File: src/rtl/exor_sched_pkg.sv
// Shared definitions for the round-robin XOR scheduler: state encoding and
// default sizing.
package exor_sched_pkg;

    localparam logic [1:0] ST_IDLE  = 2'd0;
    localparam logic [1:0] ST_LOAD  = 2'd1;
    localparam logic [1:0] ST_SHIFT = 2'd2;
    localparam logic [1:0] ST_DONE  = 2'd3;

    localparam int DEF_NREQ  = 4;
    localparam int DEF_WIDTH = 8;

endpackage

File: src/rtl/exor_rr_scheduler_if.sv
// Requester-side bus of the scheduler: level requests with packed operands in,
// one-hot grant and completion report out.
interface exor_rr_scheduler_if #(
    parameter int NREQ  = exor_sched_pkg::DEF_NREQ,
    parameter int WIDTH = exor_sched_pkg::DEF_WIDTH
);
    localparam int IW = (NREQ > 1) ? $clog2(NREQ) : 1;

    logic [NREQ-1:0]       req;
    logic [NREQ*WIDTH-1:0] a_flat;
    logic [NREQ*WIDTH-1:0] b_flat;
    logic [NREQ-1:0]       gnt;
    logic                  busy;
    logic                  done;
    logic [IW-1:0]         done_id;
    logic [WIDTH-1:0]      result;

    modport master (
        output req, a_flat, b_flat,
        input  gnt, busy, done, done_id, result
    );

    modport slave (
        input  req, a_flat, b_flat,
        output gnt, busy, done, done_id, result
    );

endinterface

File: src/rtl/specific_exor.sv
// The shared single-bit XOR datapath cell.
module specific_exor (
    input  logic s,
    input  logic t,
    output logic f
);

    assign f = s ^ t;

endmodule

File: src/rtl/exor_rr_scheduler.sv
// Time-shares one specific_exor cell among NREQ requesters: round-robin grant,
// LSB-first bit-serial XOR over WIDTH cycles, then a one-cycle done pulse.
module exor_rr_scheduler
    import exor_sched_pkg::*;
#(
    parameter int NREQ  = DEF_NREQ,
    parameter int WIDTH = DEF_WIDTH
) (
    input logic                clk,
    input logic                rst_n,
    exor_rr_scheduler_if.slave bus
);

    localparam int IW = (NREQ > 1) ? $clog2(NREQ) : 1;
    localparam int CW = $clog2(WIDTH + 1);
    localparam logic [CW-1:0] CNT_LAST = CW'(WIDTH - 1);

    logic [1:0]       state;
    logic [NREQ-1:0]  gnt;
    logic [IW-1:0]    sel;
    logic [IW-1:0]    last;
    logic [WIDTH-1:0] sa, sb, acc, acc_next;
    logic [CW-1:0]    cnt;
    logic [WIDTH-1:0] result;
    logic             done;
    logic [IW-1:0]    done_id;
    logic             f;
    logic [IW:0]      pick;

    // First set request searching upward from last+1 with wrap; MSB = found.
    function automatic logic [IW:0] rr_pick(input logic [NREQ-1:0] r,
                                            input logic [IW-1:0]   from);
        logic [IW:0] res;
        int          j;
        res = '0;
        for (int k = NREQ; k >= 1; k--) begin
            j = (int'(from) + k) % NREQ;
            if (r[j]) res = {1'b1, IW'(j)};
        end
        return res;
    endfunction

    assign pick = rr_pick(bus.req, last);

    specific_exor u_cell (
        .s (sa[0]),
        .t (sb[0]),
        .f (f)
    );

    generate
        if (WIDTH > 1) begin : g_acc_wide
            assign acc_next = {f, acc[WIDTH-1:1]};
        end else begin : g_acc_bit
            assign acc_next = f;
        end
    endgenerate

    // The final accumulator value is latched into result on the edge that
    // enters DONE, so done/result are visible throughout the DONE cycle.
    always_ff @(posedge clk or negedge rst_n) begin
        if (!rst_n) begin
            state   <= ST_IDLE;
            gnt     <= '0;
            sel     <= '0;
            last    <= IW'(NREQ - 1);
            sa      <= '0;
            sb      <= '0;
            acc     <= '0;
            cnt     <= '0;
            result  <= '0;
            done    <= 1'b0;
            done_id <= '0;
        end else begin
            done <= 1'b0;
            case (state)
                ST_IDLE: begin
                    if (pick[IW]) begin
                        sel   <= pick[IW-1:0];
                        gnt   <= NREQ'(1) << pick[IW-1:0];
                        state <= ST_LOAD;
                    end
                end
                ST_LOAD: begin
                    sa    <= bus.a_flat[sel*WIDTH +: WIDTH];
                    sb    <= bus.b_flat[sel*WIDTH +: WIDTH];
                    cnt   <= '0;
                    state <= ST_SHIFT;
                end
                ST_SHIFT: begin
                    sa  <= sa >> 1;
                    sb  <= sb >> 1;
                    acc <= acc_next;
                    cnt <= cnt + CW'(1);
                    if (cnt == CNT_LAST) begin
                        state   <= ST_DONE;
                        gnt     <= '0;
                        result  <= acc_next;
                        done    <= 1'b1;
                        done_id <= sel;
                        last    <= sel;
                    end
                end
                ST_DONE: state <= ST_IDLE;
                default: state <= ST_IDLE;
            endcase
        end
    end

    assign bus.gnt     = gnt;
    assign bus.busy    = (state != ST_IDLE);
    assign bus.done    = done;
    assign bus.done_id = done_id;
    assign bus.result  = result;

endmodule
File: src/flat_wrapper.sv
// flat-port wrapper written by rule: the top's interface ports become plain ports
module exor_rr_scheduler_flat import exor_sched_pkg::*;
#(
    parameter int NREQ  = DEF_NREQ,
    parameter int WIDTH = DEF_WIDTH
)
  (clk, rst_n, bus_req, bus_a_flat, bus_b_flat, bus_gnt, bus_busy, bus_done, bus_done_id, bus_result);
  exor_rr_scheduler_if #(.NREQ(NREQ), .WIDTH(WIDTH)) bus_i ();
  input logic clk;
  input logic rst_n;
  input wire logic [$bits(bus_i.req)-1:0] bus_req;
  input wire logic [$bits(bus_i.a_flat)-1:0] bus_a_flat;
  input wire logic [$bits(bus_i.b_flat)-1:0] bus_b_flat;
  output wire logic [$bits(bus_i.gnt)-1:0] bus_gnt;
  output wire logic [$bits(bus_i.busy)-1:0] bus_busy;
  output wire logic [$bits(bus_i.done)-1:0] bus_done;
  output wire logic [$bits(bus_i.done_id)-1:0] bus_done_id;
  output wire logic [$bits(bus_i.result)-1:0] bus_result;
  assign bus_i.req = bus_req;
  assign bus_i.a_flat = bus_a_flat;
  assign bus_i.b_flat = bus_b_flat;
  assign bus_gnt = bus_i.gnt;
  assign bus_busy = bus_i.busy;
  assign bus_done = bus_i.done;
  assign bus_done_id = bus_i.done_id;
  assign bus_result = bus_i.result;
  exor_rr_scheduler #(.NREQ(NREQ), .WIDTH(WIDTH)) u_core (.clk(clk), .rst_n(rst_n), .bus(bus_i));
endmodule
File: config.mk
export PLATFORM = asap7
export DESIGN_NAME = exor_rr_scheduler_flat
export DESIGN_NICKNAME = d
export VERILOG_FILES = /design/src/rtl/exor_sched_pkg.sv /design/src/rtl/exor_rr_scheduler_if.sv /design/src/rtl/specific_exor.sv /design/src/rtl/exor_rr_scheduler.sv /design/src/flat_wrapper.sv
export SDC_FILE = /design/constraint.sdc
export NUM_CORES = 1
export LEC_CHECK = 0
export ABC_AREA = 1
export CORE_MARGIN = 1
export CORE_UTILIZATION = 45
export CORNER = TC
export DETAILED_ROUTE_END_ITERATION = 12
export DONT_BUFFER_PORTS = 1
export PLACE_DENSITY = 0.7
export SLEW_MARGIN = 20
export SYNTH_ARGS = -nofsm -noshare
export SYNTH_HDL_FRONTEND = slang
export SYNTH_SLANG_ARGS = --single-unit
export TNS_END_PERCENT = 10
File: constraint.sdc
# times in ps, capacitances in fF
create_clock -name clk -period 325 [get_ports clk]
set_input_delay 81.25 -clock clk [delete_from_list [all_inputs] [get_ports clk]]
set_output_delay 81.25 -clock clk [all_outputs]
set_load 0.5 [all_outputs]
# Word level (Yosys, flattened, before mapping)
# Index checks and enable logic that the tools add are counted.
totals:
  regBits: 49
  inputBits: 70
  elab_cells: 73
classes:
  n_addsub: 5
  magnitude_cmp: 4
  n_eq_ne: 6
  shift: 3
  muxes: 27
  bitwise: 5
  n_reduce_logical: 12
op_table:
  columns: ["cell", "n"]
  rows:
  - ["indexed part select 32 x 6 -> 8 bit", 2]
  - ["one-hot mux 8 bit (2 select lines)", 2]
  - ["< comparator 3 x 4 -> 1 bit, second input constant", 4]
  - ["one-hot mux 4 bit (2 select lines)", 2]
  - ["2-to-1 mux 3 bit", 4]
  - ["2-to-1 mux 1 bit", 10]
  - ["binary-select mux 1 bit (select 2 bit)", 4]
  - ["2-to-1 mux 4 bit", 2]
  - ["one-hot mux 2 bit (4 select lines)", 1]
  - ["OR reduction 2 bit", 4]
  - ["AND reduction 2 bit", 3]
  - ["nonzero test 2 bit", 3]
  - ["adder 2 x 1 -> 2 bit, second input constant", 2]
  - ["adder 2 bit, second input constant", 2]
  - ["adder 4 x 1 -> 4 bit, second input constant", 1]
  - ["AND 1 bit, first input constant", 4]
  - ["equality test 2 bit, second input constant", 2]
  - ["equality test 4 x 3 -> 1 bit, second input constant", 1]
  - ["2-to-1 mux 2 bit", 2]
  - ["!= test 2 x 1 -> 1 bit, second input constant", 2]
  - ["<< shifter 1 x 2 -> 4 bit, first input constant", 1]
  - ["AND reduction 3 bit", 1]
  - ["equality test 2 x 1 -> 1 bit, second input constant", 1]
  - ["zero test 2 bit", 1]
  - ["XOR 1 bit", 1]

# Longest topological paths before layout
# Gate-level depths: netlist (run 1).
depth:
  depth_word: 13
  mapped_depth: 10
  ltp_nobuf: 9

# Hierarchy
# From an unflattened synthesis (run 1), not the netlist that was laid out.
unflattened:
  cells_unflattened: 332
  hier_area_um2: 44.527
by_module_without_submodules:
  columns: ["mod", "n_inst", "cells_per_inst", "area_per_inst_um2", "seq_area_each_um2"]
  rows:
  - ["exor_rr_scheduler", 1, 331, 44.352, 18.196]
  - ["specific_exor", 1, 1, 0.175, 0.000]

# Least setup slack after synthesis (run 1)
# OpenSTA, ideal clock, no wires.
synth_timing:
  path_kind: "reg-to-reg"
  start: "register u_core.last[0]"
  end: "register u_core.gnt[3], in the netlist u_core.bus.gnt[3]"
  setup_time_ps: 26.5
  t_arrival_ps: 236.5
  setup_slack_ps: 62.1
  stages_incl_launch_ff: 9
  n_path_buf: 1
  synth_period_minus_slack_ps: 262.9
  path_cell_list: "DFFASRHQNx1 -> BUFx12f -> XNOR2x2 -> OAI21x1 -> OAI21x1 -> INVx1 -> AOI21x1 -> OAI21x1 -> OAI21x1"
synth_via:
  elab_chain_len: 11
synth_lines:
  columns: ["element", "line", "text"]
  rows:
  - ["from (decl)", "exor_rr_scheduler.sv:21", "logic [IW-1:0] last;"]
  - ["from (signal assigned)", "exor_rr_scheduler.sv:66", "last <= IW'(NREQ - 1);"]
  - ["from (signal assigned)", "exor_rr_scheduler.sv:101", "last <= sel;"]
  - ["adder 2 x 1 -> 2 bit", "exor_rr_scheduler.sv:37", "j = (int'(from) + k) % NREQ;"]
  - ["binary-select mux 1 bit (select 2 bit)", "exor_rr_scheduler.sv:38", "if (r[j]) res = {1'b1, IW'(j)};"]
  - ["2-to-1 mux 1 bit (not written as such) (2 in series)", "exor_rr_scheduler.sv:38", null]
  - ["2-to-1 mux 3 bit (3 in series)", "exor_rr_scheduler.sv:38", null]
  - ["2-to-1 mux 3 bit *", "exor_rr_scheduler.sv:38", null]
  - ["<< shifter 1 x 2 -> 4 bit", "exor_rr_scheduler.sv:80", "gnt <= NREQ'(1) << pick[IW-1:0];"]
  - ["2-to-1 mux 4 bit", "exor_rr_scheduler.sv:78", "if (pick[IW]) begin"]
  - ["one-hot mux 4 bit (2 select lines)", "exor_rr_scheduler.sv:76", "case (state)"]
  - ["to (signal assigned)", "exor_rr_scheduler.sv:80", null]
  - ["to (decl)", "exor_rr_scheduler.sv:19", "logic [NREQ-1:0] gnt;"]
# Every way passes the cells marked *; elsewhere a longest branch is shown, timed or not. The select of a mux whose other input is x is not followed.
# A chain may end at the register's enable or synchronous reset.

# Final worst setup path (run 1)
layout_timing:
  start: "register u_core.state[1]"
  end: "register u_core.sa[5]"
layout_via:
  elab_chain_len: 2
layout_lines:
  columns: ["element", "line", "text"]
  rows:
  - ["from (decl)", "exor_rr_scheduler.sv:18", "logic [1:0] state;"]
  - ["from (signal assigned)", "exor_rr_scheduler.sv:63", "state <= ST_IDLE;"]
  - ["from (signal assigned)", "exor_rr_scheduler.sv:81", "state <= ST_LOAD;"]
  - ["from (signal assigned)", "exor_rr_scheduler.sv:88", "state <= ST_SHIFT;"]
  - ["equality test 2 bit or equality test 2 x 1 -> 1 bit (tied branches)", "exor_rr_scheduler.sv:76", null]
  - ["one-hot mux 8 bit (2 select lines) or nonzero test 2 bit (tied branches)", null, null]
  - ["to (signal assigned)", "exor_rr_scheduler.sv:85", "sa <= bus.a_flat[sel*WIDTH +: WIDTH];"]
  - ["to (signal assigned)", "exor_rr_scheduler.sv:91", "sa <= sa >> 1;"]
  - ["to (decl)", "exor_rr_scheduler.sv:22", "logic [WIDTH-1:0] sa, sb, acc, acc_next;"]
# Parallel ways exist; a longest one is shown, timed or not.

==> results of run 1 <==
==> per-layer routing <==
layer,up-vias,GRT usage
M7,-,0
M6,0,0
M5,0,0.01827
M4,32,0.04164
M3,181,0.1229
M2,1549,0.1623
M1,1133,-
==> through the flow <==
step	instance area, sq um	std cells	setup WS [ps]	hold WS [ps]
6_report	48.35	446	19.57	55.37
4_1_cts	48.35	446	17.60	55.81
3_3_place_gp	47.55	437	34.27	60.51
2_1_floorplan	46.26	375	62.06	54.58
5_1_grt	48.35	446	0.4720	54.15
3_5_place_dp	47.55	437	23.62	60.28
==> placed cells by master, fill, tap and decap left out, types with 6 or more instances in the layout <==
cell type / count
OA21x2_ASAP7_75t_R: 27
OAI21x1_ASAP7_75t_R: 23
DFFASRHQNx1_ASAP7_75t_R: 48
BUFx3_ASAP7_75t_R: 8
AND2x2_ASAP7_75t_R: 30
AO21x1_ASAP7_75t_R: 63
INVx1_ASAP7_75t_R: 34
NOR2x1_ASAP7_75t_R: 24
BUFx2_ASAP7_75t_R: 6
OAI22x1_ASAP7_75t_R: 8
NAND2x1_ASAP7_75t_R: 17
TIEHIx1_ASAP7_75t_R: 48
==> critical path, stage by stage, from the launching register on <==
cell and delay [ps]:
DFFASRHQNx1_ASAP7_75t_R 73, INVx2_ASAP7_75t_R 25, NAND2x2_ASAP7_75t_R 35, INVx1_ASAP7_75t_R 27
NOR2x1_ASAP7_75t_R 45, INVx2_ASAP7_75t_R 42, OAI22x1_ASAP7_75t_R 19, AO21x1_ASAP7_75t_R 20
==> area by class of cell <==
cell class / instances / share of cell area
Sequential cell: 48 / 0.3764
Tie cell: 48 / 0.04343
Clock inverter: 2 / 0.003317
Clock buffer: 6 / 0.01176
Timing Repair Buffer: 9 / 0.01598
Tap cell: 72 / 0.04343
Inverter: 38 / 0.03890
Multi-Input combinational cell: 223 / 0.4668
==> cells by family (layout without fill, tap and decap cells) <==
group | Yosys count | in the layout | share of synthesized area
xor gates and xnor gates | 3 | 3 | 0.01088
buffers and inverters | 56 | 55 | 0.07685
other | 1 | 48 | 0.0009894
DFF | 48 | 48 | 0.4116
AOI/OAI and AO/OA | 137 | 137 | 0.3232
and+or+nand+nor | 83 | 83 | 0.1765
==> worst paths after layout <==
check | cells past startpoint | to | start
max in group asynchronous | 1 | u_core.last[0] | rst_n
min in group asynchronous | 1 | u_core.bus.result[1] | rst_n
max reg2reg | 7 | u_core.sa[5] | u_core.state[1]
min reg2reg | 1 | u_core.acc[5] | u_core.acc[6]
max | 7 | u_core.sa[5] | u_core.state[1]
min | 1 | u_core.acc[5] | u_core.acc[6]
==> power groups by stage <==
stage | clock (W) | sequential, W | combinational [W]
3_5_place_dp | 0 | 0.000329 | 0.000612
2_1_floorplan | 0 | 0.000323 | 0.000573
4_1_cts | 0.0000906 | 0.000322 | 0.000617
6_report | 0.0000894 | 0.000322 | 0.000612
3_3_place_gp | 0 | 0.000328 | 0.000605
5_1_grt | 0.0000944 | 0.000326 | 0.000648
==> flip-flops by register name, indices dropped and copies added, names as in the netlist <==
signal	count
u_core.state	2
u_core.bus.done	1
u_core.sel	2
u_core.acc	7
u_core.last	2
u_core.sa	8
u_core.bus.result	8
u_core.bus.gnt	4
u_core.sb	8
u_core.cnt	4
u_core.bus.done_id	2
==> reports/metrics.cfg, run 1 <==
[detailed_routing]
top_layer_used=M5
route.detailed.vias_per_inst=6.491
num_vias=2895
drt.antenna.violating_nets=0
detail_route.drc_violations=0
wirelength_um=777
drt-wirelength-per-cell_um=1.742
drt_iter0_drc=77
drt_pre_antenna_iters=2
m2_length_um=314
dr_wl_m3_um=329
m4_length_um=103

[synth]
netlist.area_leader.share=0.4116
netlist_instances=328
synth.yosys.warnings=1
synth_largest_area_cell=DFFASRHQNx1_ASAP7_75t_R
syn-cell-area_sq_um=44.21
most_area_consuming_cells_after_synthesis=DFFASRHQNx1_ASAP7_75t_R, AO21x1_ASAP7_75t_R, OA21x2_ASAP7_75t_R, OAI21x1_ASAP7_75t_R, AND2x2_ASAP7_75t_R
synth_cell_types=29
ys_dominant_reg_cell=DFFASRHQNx1_ASAP7_75t_R
synth.top_cells.by_count=AO21x1_ASAP7_75t_R, DFFASRHQNx1_ASAP7_75t_R, INVx1_ASAP7_75t_R
synth_sequential_area_ratio=0.4116
async_reset_ff_frac=1.000
mean_area_per_synthesized_cell_sq_um=0.1348
ys_seq_elements=48
synthMostInstantiatedCell=AO21x1_ASAP7_75t_R

[final_layout]
fin_nets=443
num-fill-cells=523
ff_latch_area_sq_um=18.20
antennaDiodeCount=0
area_delta_synth_final_pct=9.366
multi_input_comb_area_sq_um=22.57
drive_gt1_frac=0.2406
post-route-util=0.5033

[sta]
report.final.setup_viol=0
max_freq_mhz=3274
timing_max_transition_violations_final=0
period_needed_ps=305.4
grt_setup_unrepaired=false
fin_crit_sh=0.9398
max-slew-margin-rel=0.3322
fin_skew_ps=5.820
least_margin_pin_slew_ps=213.7
hold_viol_final=0
setup_total_negative_slack_ps=0

[hold_path]
holdCritPathClass=reg -> reg

[critical_path]
critical_path_peak_fanout=12
regToRegSetupSlack_ps=20
criticalPathCategory=reg -> reg
timing.critical_path.arrival_ps=348
timing.critical_path.to_type=flip-flop
cp_data_required_time_ps=368
worstSetupStartpointType=flip-flop

[cts]
htreeDepth=2
cts-resized-gates=0
cts_num_sinks=48
clockRootBuffer=BUFx2_ASAP7_75t_R
post_cts_setup_repair_buffer_count=0
cts_made_buffers=5
tritoncts=done
source_to_sink_clock_delay_at_the_later_pin_of_the_worst_skew_pair_ps=57
ctsLongestPathBuffers=2
clk_transition_reported_paths_ps=45
hold_buffers=1

[placement]
place.port_buffers=0
detailedPlacementHpwl_um=615.9
globalplace.congestion=0.5708

[floorplanning]
die_width_um=11.91
num_rows=36
die-area_sq_um=141.9
total_core_area_sq_um=96.05
io_pins=86
start_util=0.4602
die_h_um=11.91

[power]
seq_power_share=0.314
totalPowerFinal_w=0.001024
cellInternalPower_w=0.0005691
power.share.combinational=0.598
peakVddDrop_v=0.005196
clock_power_share=0.087
p_sw_w=0.0004545
power.static_leakage_nw=30.05
cellPowerDensity_nw_per_um2=21170
power_switching_share=0.4440

[grt]
grt_start_max_net_pins=49
first_pass_grt_wire_length_um=1284
grt_pass1_vias=2796
grt.overflow.total=0
track_usage=0.06956

[run_status]
run_status=finished clean

[flow_run]
max_cap_viol_count=0

No activity file was read; power rests on OpenSTA's default activity.
==> run 2: changes to the inputs <==
--- a/config.mk
+++ b/config.mk
@@ -5,12 +5,12 @@
 export SDC_FILE = /design/constraint.sdc
 export NUM_CORES = 1
 export LEC_CHECK = 0
-export ABC_AREA = 1
 export CORE_MARGIN = 1
 export CORE_UTILIZATION = 45
 export CORNER = TC
 export DETAILED_ROUTE_END_ITERATION = 12
 export DONT_BUFFER_PORTS = 1
+export GPL_TIMING_DRIVEN = 0
 export PLACE_DENSITY = 0.7
 export SLEW_MARGIN = 20
 export SYNTH_ARGS = -nofsm -noshare
==> run 2 against run 1 <==
  * Hold slack worse by 3.9 ps
  * Critical path type is now reg -> out
  * Cell area is 1.9% lower
  * First-iteration DRC count decreased by 9.1%
  * Highest routed layer unchanged
  * Global-route usage is 0.54 points higher
  * Core utilization grew 1.6 points
  * Power is 5.2% lower
  * Synthesized area is 3.8% lower
  * Maximum frequency rose by 2.6%
  * Largest power group unchanged
==> reports/metrics.cfg, run 2 <==
[hold_path]
holdCritPathClass=in -> reg
worstHoldPathCells=4

[critical_path]
cp_slowest_stage_delay_ps=76
critical_path.cell_chain=BUFx6f, BUFx2, NAND2x1
critical_path.n_buffers_inverters=2
criticalPathCategory=reg -> out
timing.critical_path.arrival_ps=216
r2r.worst_path.cells=6
crit_cells=3
worstSetupStartpointType=flip-flop
worst_path_dominant_cell_family=flip-flops
timing.critical_path.to_type=output pin
timing.critical_path.slowest_stage_cell=DFFASRHQNx1_ASAP7_75t_R
critical_path_peak_fanout=10
cp_data_required_time_ps=244

[floorplanning]
start_util=0.4658
total_core_area_sq_um=91.34
die_width_um=11.72
io_pins=86
num_rows=35
die_h_um=11.72
die-area_sq_um=137.4

[power]
cellPowerDensity_nw_per_um2=20460
seq_power_share=0.359
p_sw_w=0.0003873
totalPowerFinal_w=0.0009703
cellInternalPower_w=0.0005830
power.static_leakage_nw=32.04
clock_power_share=0.090
power.share.combinational=0.551
power_switching_share=0.3992
peakVddDrop_v=0.004937

[placement]
place.port_buffers=0
globalplace.congestion=0.5650
detailedPlacementHpwl_um=669.4

[synth]
netlist_instances=310
synth_largest_area_cell=DFFASRHQNx1_ASAP7_75t_R
netlist.area_leader.share=0.4277
most_area_consuming_cells_after_synthesis=DFFASRHQNx1_ASAP7_75t_R, AO21x1_ASAP7_75t_R, AND2x2_ASAP7_75t_R, OA21x2_ASAP7_75t_R, NAND2x1_ASAP7_75t_R
synth.yosys.warnings=1
ys_seq_elements=48
ys_dominant_reg_cell=DFFASRHQNx1_ASAP7_75t_R
syn-cell-area_sq_um=42.54
synth_sequential_area_ratio=0.4277
synthMostInstantiatedCell=DFFASRHQNx1_ASAP7_75t_R
synth.top_cells.by_count=DFFASRHQNx1_ASAP7_75t_R, AO21x1_ASAP7_75t_R, INVx1_ASAP7_75t_R
mean_area_per_synthesized_cell_sq_um=0.1372
synth_cell_types=32
async_reset_ff_frac=1.000

[cts]
clk_transition_reported_paths_ps=46
cts_num_sinks=48
cts_made_buffers=5
clockRootBuffer=BUFx2_ASAP7_75t_R
tritoncts=done
source_to_sink_clock_delay_at_the_later_pin_of_the_worst_skew_pair_ps=58
post_cts_setup_repair_buffer_count=0
htreeDepth=2
ctsLongestPathBuffers=2

[detailed_routing]
drt_iter0_drc=70
drt.antenna.violating_nets=0
detail_route.drc_violations=0
wirelength_um=829
drt_pre_antenna_iters=3
num_vias=2948
route.detailed.vias_per_inst=6.761
drt-wirelength-per-cell_um=1.901

[grt]
track_usage=0.07496
grt.overflow.total=0
grt_pass1_vias=2930
grt_start_max_net_pins=49
first_pass_grt_wire_length_um=1327

[final_layout]
biggestRegsByFlops=u_core.bus.result (8), u_core.sa (8), u_core.sb (8)
antennaDiodeCount=0
drive_gt1_frac=0.3005
area_delta_synth_final_pct=11.48
fin_nets=435
layout_common_cells=DFFASRHQNx1_ASAP7_75t_R, TIEHIx1_ASAP7_75t_R, AO21x1_ASAP7_75t_R, INVx1_ASAP7_75t_R, AND2x2_ASAP7_75t_R

[sta]
setup_total_negative_slack_ps=0
timing_max_transition_violations_final=0
report.final.setup_viol=0
grt_setup_unrepaired=false
fin_crit_sh=0.9161
least_margin_pin_slew_ps=210.1
hold_viol_final=0
max-slew-margin-rel=0.3434
fin_skew_ps=6.215
period_needed_ps=297.7
max_freq_mhz=3359

[flow_run]
max_cap_viol_count=0

[run_status]
run_status=finished clean

run 2: cell types whose count changed in the layout (fill, tap and decap cells not counted), moves of 6 or more:
cell,change
NOR2x1_ASAP7_75t_R,-21
AO21x1_ASAP7_75t_R,-20
OAI21x1_ASAP7_75t_R,-20
BUFx2_ASAP7_75t_R,+13
OR2x2_ASAP7_75t_R,+13
AND3x1_ASAP7_75t_R,+9
OA211x2_ASAP7_75t_R,+9
BUFx3_ASAP7_75t_R,-8
AO32x1_ASAP7_75t_R,+6
AOI21x1_ASAP7_75t_R,+6
NAND2x1_ASAP7_75t_R,+6
run 2: cell families (layout without fill, tap and decap cells):
kind of cell              Yosys count  count (layout)  share of synthesized area
AOI/OAI and AO/OA                 114             114                     0.2889
xor gates and xnor gates            1               1                   0.003770
buffers and inverters              56              65                    0.08807
DFF                                48              48                     0.4277
other                               1              48                   0.001028
and+or+nand+nor                    90              90                     0.1905
run 2: power by group through the flow:
stage / clock [W] / combinational, W / sequential (W)
floorplan: 0 / 0.000481 / 0.000347
global placement: 0 / 0.000525 / 0.000354
detailed placement: 0 / 0.000532 / 0.000356
CTS: 0.0000884 / 0.000537 / 0.000349
global route: 0.0000934 / 0.000564 / 0.000354
finish: 0.0000873 / 0.000535 / 0.000348
run 2: area by class of cell:
cell class / count / area [sq um]
fillers: 508 / 43.92
multi-input cells: 205 / 20.56
flip-flops and latches: 48 / 18.20
tie cells: 48 / 2.100
well taps: 70 / 2.041
plain buffers: 18 / 1.910
inverters: 38 / 1.837
clock buffers: 6 / 0.5395
clock inverters: 2 / 0.1750
repair buffers: 1 / 0.07290
run 2: worst min-delay path, delay by kind of cell:
family / cells / cell delay (ps)
AO/OA/AOI/OAI: 2 / 29
AND/OR/NAND/NOR: 2 / 22
run 2: final timing paths:
kind / start / to / slack (ps)
max: u_core.state[0] / bus_busy / 27
min: bus_a_flat[23] / u_core.sa[7] / 51
max reg2reg: u_core.cnt[0] / u_core.bus.result[0] / 55
min reg2reg: u_core.bus.done_id[0] / u_core.bus.done_id[0] / 56
max in group asynchronous: rst_n / u_core.last[0] / 181
min in group asynchronous: rst_n / u_core.bus.done / 56
run 2: through the flow:
step           hold slack (ps)  setup WS [ps]  std cells  utilization  area, sq um
6_report                 51.48          27.26        436       0.5192        47.43
5_1_grt                  47.92          16.23        436       0.5192        47.43
4_1_cts                  49.78          24.50        436       0.5192        47.43
3_5_place_dp             58.91          63.87        427       0.5106        46.64
3_3_place_gp             58.61          66.03        427       0.5106        46.64
2_1_floorplan            54.58          75.99        357            -        44.60
run 2: routing by layer:
| metal | part of all wire | routed length, um | global-route usage |
|---|---|---|---|
| M7 | 0 | 0 | 0 |
| M6 | 0 | 0 | 0 |
| M5 | 0.069 | 57 | 0.03469 |
| M4 | 0.12 | 101 | 0.03380 |
| M3 | 0.47 | 386 | 0.1480 |
| M2 | 0.34 | 283 | 0.1526 |
run 2: what timing repair did:
action | CTS | global route
endpoints found under the hold margin | 48 | 0
gates resized for setup | 0 | 0
hold buffers | 1 | 0
==> run 3: changes to the inputs <==
--- a/config.mk
+++ b/config.mk
@@ -12,6 +12,8 @@
 export DONT_BUFFER_PORTS = 1
 export GPL_TIMING_DRIVEN = 0
 export PLACE_DENSITY = 0.7
+export RECOVER_POWER = 100
+export SKIP_CTS_REPAIR_TIMING = 1
 export SLEW_MARGIN = 20
 export SYNTH_ARGS = -nofsm -noshare
 export SYNTH_HDL_FRONTEND = slang
==> constraint.sdc (replaced) <==
# times in ps, capacitances in fF
create_clock -name clk -period 300 [get_ports clk]
set_input_delay 75 -clock clk [delete_from_list [all_inputs] [get_ports clk]]
set_output_delay 75 -clock clk [all_outputs]
set_load 0.5 [all_outputs]
==> run 3 against run 2 <==
  * Global-route usage hardly changed
  * Core utilization is 0.22 points lower
  * Register-to-register slack worse by 24 ps
  * First-iteration DRC count is 2.9% higher
  * Die area stayed put
  * Cell count is 0.23% lower
  * Non-clock buffer count is 1 lower
  * Setup slack better by 3.1 ps
  * Cell area is 0.43% lower
  * Sequential power is 8.3% higher
  * Hold slack worse by 6.3 ps
  * Combinational power is 6.9% higher
  * Critical path type is now reg -> reg
==> reports/metrics.cfg, run 3 (same netlist as run 2, synthesis figures left out) <==
[detailed_routing]
m4_length_um=99
wirelength_um=832
dr_wl_m3_um=389
m2_length_um=286
drt.antenna.violating_nets=0
drt_pre_antenna_iters=4
route.detailed.vias_per_inst=6.811
drt-wirelength-per-cell_um=1.913
detail_route.drc_violations=0
drt_iter0_drc=72
num_vias=2963

[critical_path]
critical_path.n_buffers_inverters=3
worstSetupStartpointType=flip-flop
timing.critical_path.arrival_ps=312
cp_slowest_stage_delay_ps=88
regToRegSetupSlack_ps=30
criticalPathCategory=reg -> reg
timing.critical_path.slowest_stage_cell=DFFASRHQNx1_ASAP7_75t_R
worst_path_dominant_cell_family=flip-flops
r2r.worst_path.cells=6
worstReg2RegStart=u_core.cnt[0]
timing.critical_path.to_type=flip-flop
rr_endpoint=u_core.bus.result[0]
crit_cells=6
critical_path.cell_chain=OR2x2, OR5x1, BUFx6f, INVx8, BUFx12f, OA21x2
critical_path_peak_fanout=10
cp_data_required_time_ps=343

[floorplanning]
num_rows=35
die_h_um=11.72
total_core_area_sq_um=91.34
die_width_um=11.72
io_pins=86
start_util=0.4658
die-area_sq_um=137.4

[final_layout]
biggestRegsByFlops=u_core.bus.result (8), u_core.sa (8), u_core.sb (8)
num-fill-cells=507
area_delta_synth_final_pct=11.00
ff_latch_area_sq_um=18.20
drive_gt1_frac=0.2986
multi_input_comb_area_sq_um=20.50
antennaDiodeCount=0
fin_nets=434
layout_common_cells=DFFASRHQNx1_ASAP7_75t_R, TIEHIx1_ASAP7_75t_R, AO21x1_ASAP7_75t_R, INVx1_ASAP7_75t_R, AND2x2_ASAP7_75t_R
fin_area_sq_um=47.22

[placement]
instance_area_after_placement_sq_um=46.64
place.port_buffers=0
detailedPlacementHpwl_um=669.4
globalplace.congestion=0.5650

[cts]
cts_num_sinks=48
cts_made_buffers=5
tritoncts=done
clockRootBuffer=BUFx2_ASAP7_75t_R
htreeDepth=2
clk_transition_reported_paths_ps=46
ctsLongestPathBuffers=2
source_to_sink_clock_delay_at_the_later_pin_of_the_worst_skew_pair_ps=58

[grt]
grt_pass1_vias=2922
grt_start_max_net_pins=49
grt.overflow.total=0
track_usage=0.07491
first_pass_grt_wire_length_um=1326

[power]
cellPowerDensity_nw_per_um2=22090
peakVddDrop_v=0.005237
power.static_leakage_nw=31.73

[hold_path]
worst_hold_path.endpoint=u_core.sa[7]
holdCritPathClass=in -> reg
worstHoldPathCells=4
worstHoldStart=bus_a_flat[23]

[sta]
setup_total_negative_slack_ps=0
hold_viol_final=0
fin_crit_sh=0.8989
max-slew-margin-rel=0.3449
least_margin_pin_slew_ps=209.6
fin_skew_ps=6.374
grt_setup_unrepaired=false
report.final.setup_viol=0
period_needed_ps=269.7
timing_max_transition_violations_final=0
max_freq_mhz=3708

[run_status]
run_status=finished clean

[flow_run]
max_cap_viol_count=0

==> run 3: how the worst max path moves through the flow <==
stage | from | end | slack (ps)
3_3_place_gp | u_core.cnt[0] | u_core.bus.result[6] | 41
6_report | u_core.cnt[0] | u_core.bus.result[0] | 30
4_1_cts | u_core.state[0] | bus_busy | 6
2_1_floorplan | u_core.cnt[0] | u_core.bus.result[1] | 51
5_1_grt | u_core.state[1] | u_core.sb[1] | 22
3_5_place_dp | u_core.cnt[0] | u_core.bus.result[5] | 39
==> run 3: cell type report <==
type	count	area share
inverters	38	0.03890
plain buffers	17	0.03736
clock inverters	2	0.003705
multi-input cells	205	0.4341
repair buffers	1	0.001544
well taps	70	0.04322
tie cells	48	0.04446
flip-flops and latches	48	0.3853
clock buffers	6	0.01142
==> run 3: power breakdown <==
part,leakage [nW],switching (W),total (W),internal (W)
sequential,8.34,0.0000717,0.000377,0.000305
clock,0.784,0.0000632,0.0000947,0.0000316
combinational,22.6,0.000283,0.000572,0.000289
total,31.7,0.000418,0.00104,0.000625
==> run 3: routing by layer <==
layer	up-vias	GRT usage	part of all wire
M1	1115	-	-
M2	1605	0.1529	0.34
M3	193	0.1469	0.47
M4	50	0.03469	0.12
M5	0	0.03469	0.069
M6	0	0	0
M7	-	0	0
==> run 3: worst reg2reg max path, stage by stage (launching register included) <==
cell                     delay, ps
DFFASRHQNx1_ASAP7_75t_R         88
OR2x2_ASAP7_75t_R               34
OR5x1_ASAP7_75t_R               51
BUFx6f_ASAP7_75t_R              27
INVx8_ASAP7_75t_R               14
BUFx12f_ASAP7_75t_R             21
OA21x2_ASAP7_75t_R              21
==> run 3: per-stage QoR <==
| step | util | hold WS, ps | std cells | power [W] | setup slack (ps) |
|---|---|---|---|---|---|
| 5_1_grt | 0.5170 | 41.71 | 435 | 0.001088 | 22.37 |
| 3_5_place_dp | 0.5106 | 54.24 | 427 | 0.0009615 | 38.87 |
| 6_report | 0.5170 | 45.23 | 435 | 0.001043 | 30.34 |
| 4_1_cts | 0.5184 | -16.85 | 435 | 0.001052 | 5.752 |
| 3_3_place_gp | 0.5106 | 54.30 | 427 | 0.0009523 | 41.03 |
| 2_1_floorplan | - | 48.33 | 357 | 0.0008973 | 50.99 |
